<file path="src/rtl/cmd_pkg.sv">
// Shared constants and types for the PC-to-FPGA command link.
package cmd_pkg;

    localparam logic [7:0] SYNC_BYTE_DEF = 8'hAA;
    localparam logic [7:0] CRC_POLY_DEF  = 8'h07;
    localparam logic [7:0] CRC_INIT_DEF  = 8'h00;

    localparam logic [7:0] CMD_SWAP   = 8'h01;
    localparam logic [7:0] CMD_CLEAR  = 8'h02;
    localparam logic [7:0] CMD_STATUS = 8'h07;

    typedef enum logic [2:0] {
        HUNT,
        LEN,
        CMD,
        PAYLOAD,
        CRC
    } parse_state_e;

endpackage

</file>
<file path="src/rtl/crc8_update.sv">
// One-byte CRC-8 step, MSB-first, no reflection; shared by receive and transmit paths.
module crc8_update (
    input  logic [7:0] crc_in,
    input  logic [7:0] data_in,
    input  logic [7:0] poly,
    output logic [7:0] crc_out
);

    always_comb begin
        logic [7:0] c;
        c = crc_in ^ data_in;
        for (int i = 0; i < 8; i++) begin
            c = c[7] ? ((c << 1) ^ poly) : (c << 1);
        end
        crc_out = c;
    end

endmodule

</file>
<file path="src/rtl/cmd_frame_rx.sv">
// Command-frame receiver: sync hunt, LEN/CMD/payload/CRC parse, inter-byte timeout,
// and a register-held output record on a valid/ready handshake.
module cmd_frame_rx
    import cmd_pkg::*;
#(
    parameter int         MAX_PAYLOAD    = 16,
    parameter logic [7:0] SYNC_BYTE      = SYNC_BYTE_DEF,
    parameter logic [7:0] CRC_POLY       = CRC_POLY_DEF,
    parameter logic [7:0] CRC_INIT       = CRC_INIT_DEF,
    parameter int         TIMEOUT_CYCLES = 4096,
    localparam int        LW             = $clog2(MAX_PAYLOAD + 1)
) (
    input  logic                     clk,
    input  logic                     rst,
    input  logic [7:0]               in_data,
    input  logic                     in_valid,
    output logic                     frame_valid,
    input  logic                     frame_ready,
    output logic [7:0]               frame_cmd,
    output logic [LW-1:0]            frame_len,
    output logic [8*MAX_PAYLOAD-1:0] frame_payload,
    output logic                     err_crc,
    output logic                     err_len,
    output logic                     err_timeout,
    output logic                     err_overrun
);

    localparam int         TW      = $clog2(TIMEOUT_CYCLES + 1);
    localparam logic [7:0] LEN_MAX = 8'(MAX_PAYLOAD + 2);

    parse_state_e                    state_q, state_d;
    logic [LW-1:0]                   len_q, len_d, idx_q, idx_d;
    logic [7:0]                      cmd_q, cmd_d, crc_q, crc_d, crc_next;
    logic [TW-1:0]                   tmo_q, tmo_d;
    logic [MAX_PAYLOAD-1:0][7:0]     wbuf_q, wbuf_d, obuf_q, obuf_d;
    logic                            frame_valid_q, frame_valid_d;
    logic [7:0]                      frame_cmd_q, frame_cmd_d;
    logic [LW-1:0]                   frame_len_q, frame_len_d;
    logic                            err_crc_q, err_crc_d, err_len_q, err_len_d;
    logic                            err_timeout_q, err_timeout_d, err_overrun_q, err_overrun_d;
    logic                            good_frame;

    crc8_update u_crc (
        .crc_in  (crc_q),
        .data_in (in_data),
        .poly    (CRC_POLY),
        .crc_out (crc_next)
    );

    always_comb begin
        // NOTE: every _d starts from its hold value so no path leaves a latch behind.
        state_d       = state_q;
        len_d         = len_q;
        idx_d         = idx_q;
        cmd_d         = cmd_q;
        crc_d         = crc_q;
        tmo_d         = tmo_q;
        wbuf_d        = wbuf_q;
        obuf_d        = obuf_q;
        frame_valid_d = frame_valid_q;
        frame_cmd_d   = frame_cmd_q;
        frame_len_d   = frame_len_q;
        err_crc_d     = 1'b0;
        err_len_d     = 1'b0;
        err_timeout_d = 1'b0;
        err_overrun_d = 1'b0;
        good_frame    = 1'b0;

        if (in_valid) begin
            tmo_d = '0;
            case (state_q)
                HUNT: if (in_data == SYNC_BYTE) begin
                    state_d = LEN;
                    crc_d   = CRC_INIT;
                    wbuf_d  = '0;
                end
                LEN: if (in_data < 8'd2 || in_data > LEN_MAX) begin
                    err_len_d = 1'b1;
                    state_d   = HUNT;
                end else begin
                    len_d   = LW'(in_data - 8'd2);
                    crc_d   = crc_next;
                    state_d = CMD;
                end
                CMD: begin
                    cmd_d   = in_data;
                    crc_d   = crc_next;
                    idx_d   = '0;
                    state_d = (len_q == '0) ? CRC : PAYLOAD;
                end
                PAYLOAD: begin
                    for (int i = 0; i < MAX_PAYLOAD; i++) begin
                        if (idx_q == LW'(i)) wbuf_d[i] = in_data;
                    end
                    crc_d = crc_next;
                    idx_d = idx_q + LW'(1);
                    if (idx_q + LW'(1) == len_q) state_d = CRC;
                end
                CRC: begin
                    state_d = HUNT;
                    if (in_data == crc_q) good_frame = 1'b1;
                    else                  err_crc_d  = 1'b1;
                end
                default: state_d = HUNT;
            endcase
        end else if (state_q != HUNT) begin
            // A byte landing on the final count takes the in_valid branch instead, so it wins.
            if (tmo_q == TW'(TIMEOUT_CYCLES - 1)) begin
                err_timeout_d = 1'b1;
                state_d       = HUNT;
                tmo_d         = '0;
            end else begin
                tmo_d = tmo_q + TW'(1);
            end
        end

        if (good_frame && frame_valid_q && !frame_ready) begin
            err_overrun_d = 1'b1;
        end else if (good_frame) begin
            obuf_d        = wbuf_q;
            frame_cmd_d   = cmd_q;
            frame_len_d   = len_q;
            frame_valid_d = 1'b1;
        end else if (frame_valid_q && frame_ready) begin
            frame_valid_d = 1'b0;
        end
    end

    always_ff @(posedge clk) begin
        if (rst) begin
            state_q       <= HUNT;
            len_q         <= '0;
            idx_q         <= '0;
            cmd_q         <= '0;
            crc_q         <= '0;
            tmo_q         <= '0;
            // NOTE: both byte buffers are reset so unused payload bytes read 0 straight out of reset.
            wbuf_q        <= '0;
            obuf_q        <= '0;
            frame_valid_q <= 1'b0;
            frame_cmd_q   <= '0;
            frame_len_q   <= '0;
            err_crc_q     <= 1'b0;
            err_len_q     <= 1'b0;
            err_timeout_q <= 1'b0;
            err_overrun_q <= 1'b0;
        end else begin
            state_q       <= state_d;
            len_q         <= len_d;
            idx_q         <= idx_d;
            cmd_q         <= cmd_d;
            crc_q         <= crc_d;
            tmo_q         <= tmo_d;
            wbuf_q        <= wbuf_d;
            obuf_q        <= obuf_d;
            frame_valid_q <= frame_valid_d;
            frame_cmd_q   <= frame_cmd_d;
            frame_len_q   <= frame_len_d;
            err_crc_q     <= err_crc_d;
            err_len_q     <= err_len_d;
            err_timeout_q <= err_timeout_d;
            err_overrun_q <= err_overrun_d;
        end
    end

    assign frame_valid   = frame_valid_q;
    assign frame_cmd     = frame_cmd_q;
    assign frame_len     = frame_len_q;
    assign frame_payload = obuf_q;
    assign err_crc       = err_crc_q;
    assign err_len       = err_len_q;
    assign err_timeout   = err_timeout_q;
    assign err_overrun   = err_overrun_q;

endmodule

</file>
<file path="config.mk">
export PLATFORM = asap7
export DESIGN_NAME = cmd_frame_rx
export DESIGN_NICKNAME = d
export VERILOG_FILES = /design/src/rtl/cmd_pkg.sv /design/src/rtl/crc8_update.sv /design/src/rtl/cmd_frame_rx.sv
export SDC_FILE = /design/constraint.sdc
export NUM_CORES = 1
export LEC_CHECK = 0
export ABC_AREA = 1
export BUFFER_PORTS_ARGS = -buffer_cell BUFx2_ASAP7_75t_R
export CAP_MARGIN = 20
export CORE_MARGIN = 0.75
export CORE_UTILIZATION = 45
export CORNER = TC
export CTS_CLUSTER_DIAMETER = 5
export DETAILED_ROUTE_END_ITERATION = 8
export PLACE_DENSITY = 0.66
export REMOVE_ABC_BUFFERS = 1
export SYNTH_ARGS = -nofsm -noshare
export SYNTH_HDL_FRONTEND = slang
export SYNTH_SLANG_ARGS = --single-unit
</file>
<file path="constraint.sdc">
# times in ps, capacitances in fF
create_clock -name clk -period 460 [get_ports clk]
set_input_delay 46 -clock clk [delete_from_list [all_inputs] [get_ports clk]]
set_output_delay 46 -clock clk [all_outputs]
set_load 1 [all_outputs]
</file>
==> reports/metrics.yaml <==
synth.distinct_cells: 34
hold_path.class: "in2reg"
slowest_delay_ps: 67
drt_iter0_markers: 226
worstPathMaxFanout: 16
min_path_cells: 3
crit_arrival_ps: 455
vdd_ir_drop_max_v: 0.00401
crit_type: "reg2reg"
finalHoldViolCount: 0
final_util_pct: 51.9
setup_viol: 0
fin_skew_ps: 9.91
async_flop_share_pct: 0
multi_input_area_um2: 93.3
slew_viol_final: 0
drc_errors: 0
worstSkewPairLatency_ps: 94
max_freq_ghz: 2.57
p_total_uw: 2090
post_drt_wl_per_cell_um: 1.98
startpoint_type: "register"
crit_slowest_cell: "NAND2x2"
yosysTopAreaCell: "DFFHQNx1"
synth.avg_cell_area_um2: 0.134
synth_ff_type: "DFFHQNx1"
overflow: 0
gp_congestion: 0.531
path_cells: "INVx1, NAND2x1, NOR2x2, INVx8, AOI21x1, BUFx3, NAND2x2, NOR2x1, AOI211x1"
clock_sinks: 316
power_density_nw_per_um2: 8770
hpwlAfterDp_um: 2530
die_area_um2: 532
end_kind: "register"
initial_utilization_pct: 45.5
drv_cap: 0
p_leak_uw: 0.228
final_nets: 1707
hold_path.startpoint: "in_valid"
ios: 158
ant_nets: 0
fillers: 2362
grt_pass1_wl_um: 6090
root_buffer: "BUFx8"
yosysSeqAreaShare_pct: 44.0
cts_tree: "built"
drive_gt1_share_pct: 22.9
final.period_utilization_pct: 84.7
io_buffers: 157
grt_max_degree: 87
post-cts-setup-buffers: 0
drt-total-wl_um: 3730
rsz0062_at_grt: "false"
diodes: 0
numCtsBuffers: 43
ys_seq_elements: 316
coreArea_um2: 460
vias_per_cell: 6.68
tightest_slew_ps: 232
ys_top_cells_by_area: "DFFHQNx1, AOI21x1, OAI21x1"
grt_pass1_vias: 12100
die_w_um: 23.1
htreeDepth: 2
seq_area_um2: 92.1
synth_area_um2: 209
crit-reg2reg-capture: "wbuf_q[43]"
crit_required_ps: 526
slew_headroom_pct: 27.7
synthToLayoutAreaGrowth_pct: 13.9
postSynthCellCount: 1560
fin_crit_ps: 390
min_delay_worst_endpoint: "err_len"
track_usage_pct: 8.71
synth_top_area_share_pct: 44.0
num_rows: 79
r2r_setup_slack_ps: 70
vias: 12600
synth_warnings: 1
cts.clk_slew.worst_paths_ps: 11
clock_path_buffers: 3
r2r_start: "state_q[1]"
drt-pass1-iter-count: 4
status: "finished, final reports clean"
die_h_um: 23.1
r2r_cells: 9
## final cells by class
| class | count | share of cell area (%) |
|---|---|---|
| timing repair buffer | 194 | 6.39 |
| sequential | 316 | 38.7 |
| clock buffer | 59 | 7.07 |
| clock inverter | 17 | 0.655 |
| inverter | 330 | 6.12 |
| multi-input combinational | 810 | 39.2 |
| tap | 158 | 1.93 |
## metrics by stage
stage | setup WS [ps] | hold WS [ps] | instances | TNS (ps) | cell area, um^2
after floorplan | -941 | 40.7 | 1456 | -154425 | 200
after global placement | 92.6 | 52.9 | 1794 | 0 | 219
after detailed placement | 86.0 | 53.2 | 1794 | 0 | 219
after CTS | 76.2 | 0.366 | 1883 | 0 | 238
after global routing | 59.0 | 1.84 | 1884 | 0 | 238
final | 70.3 | 4.65 | 1884 | 0 | 238
## logic make-up after synthesis
family	synth area share [%]
AOI/OAI and AO/OA	32.4
DFF	44.0
buffers and inverters	11.3
and+or+nand+nor	10.2
xor gates and xnor gates	2.07
## routing by layer
layer  wire length (um)  track usage [%]
M7                    0                0
M6                    0                0
M5                  122             2.09
M4                  179             2.30
M3                 1760             16.6
M2                 1670             21.7
## critical path: cells and delay by family (launching register included)
family,cells,cell delay (ps)
simple gates,4,153
buf+inv,3,95
flops,1,66
compound gates,2,33
## registers in the layout (all words and copies together), names as in the netlist, 3 cells and up
| signal | count |
|---|---|
| cmd_q | 8 |
| crc_q | 8 |
| frame_cmd | 8 |
| frame_len | 5 |
| frame_payload | 128 |
| idx_q | 5 |
| len_q | 5 |
| state_q | 3 |
| tmo_q | 13 |
| wbuf_q | 128 |
## synth_stat cells (2+ instances only)
cell type,n
XNOR2x2,8
OA211x2,10
BUFx16f,2
OAI21x1,174
NAND3x1,5
AND2x2,21
AO21x1,21
OR3x1,6
AOI21x1,227
NOR3x1,4
AO32x1,2
NAND2x2,10
NOR2x1,96
BUFx3,7
OA21x2,50
BUFx6f,3
XOR2x2,19
BUFx4,2
AO22x1,3
BUFx2,77
AND5x1,2
NAND2x1,56
BUFx4f,12
INVx1,329
OR2x2,3
AND3x1,19
AOI211x1,70
DFFHQNx1,316
## what timing repair did
action	in CTS	in global routing
resized for setup	0	0
hold buffers	13	1
endpoints found under the hold margin	25	1
## report_power, final
group | switching [uW] | internal [uW]
logic | 48.4 | 26.9
registers | 1.57 | 826
clock network | 399 | 788
## worst max path at each step
stage                     cells past startpoint       start      endpoint  slack (ps)
after floorplan                               7    crc_q[2]  frame_cmd[0]        -941
after global placement                       10  state_q[1]    wbuf_q[83]          93
after detailed placement                      9  state_q[1]   wbuf_q[111]          86
after CTS                                     9  state_q[1]    wbuf_q[29]          76
after global routing                          9  state_q[1]    wbuf_q[43]          59
final                                         9  state_q[1]    wbuf_q[43]          70
## placed cells by master, fill, tap and decap left out, types with 3 or more instances in the layout
cell,instances
BUFx6f,6
OA21x2,50
XNOR2x2,8
AOI21x1,227
BUFx16f,40
OR3x1,6
DFFHQNx1,316
INVx5,5
INVx6,4
NOR2x1,96
BUFx10,7
BUFx3,14
AO21x1,21
INVx1,328
AND3x1,19
NOR3x1,4
BUFx4f,3
OAI21x1,174
AOI211x1,70
AND2x2,21
OA211x2,10
NAND2x1,56
NAND3x1,5
BUFx8,5
XOR2x2,19
NAND2x2,10
BUFx2,173
AO22x1,3
INVx3,8
BUFx24,4
OR2x2,3
Power figures use the tool's default switching activity.
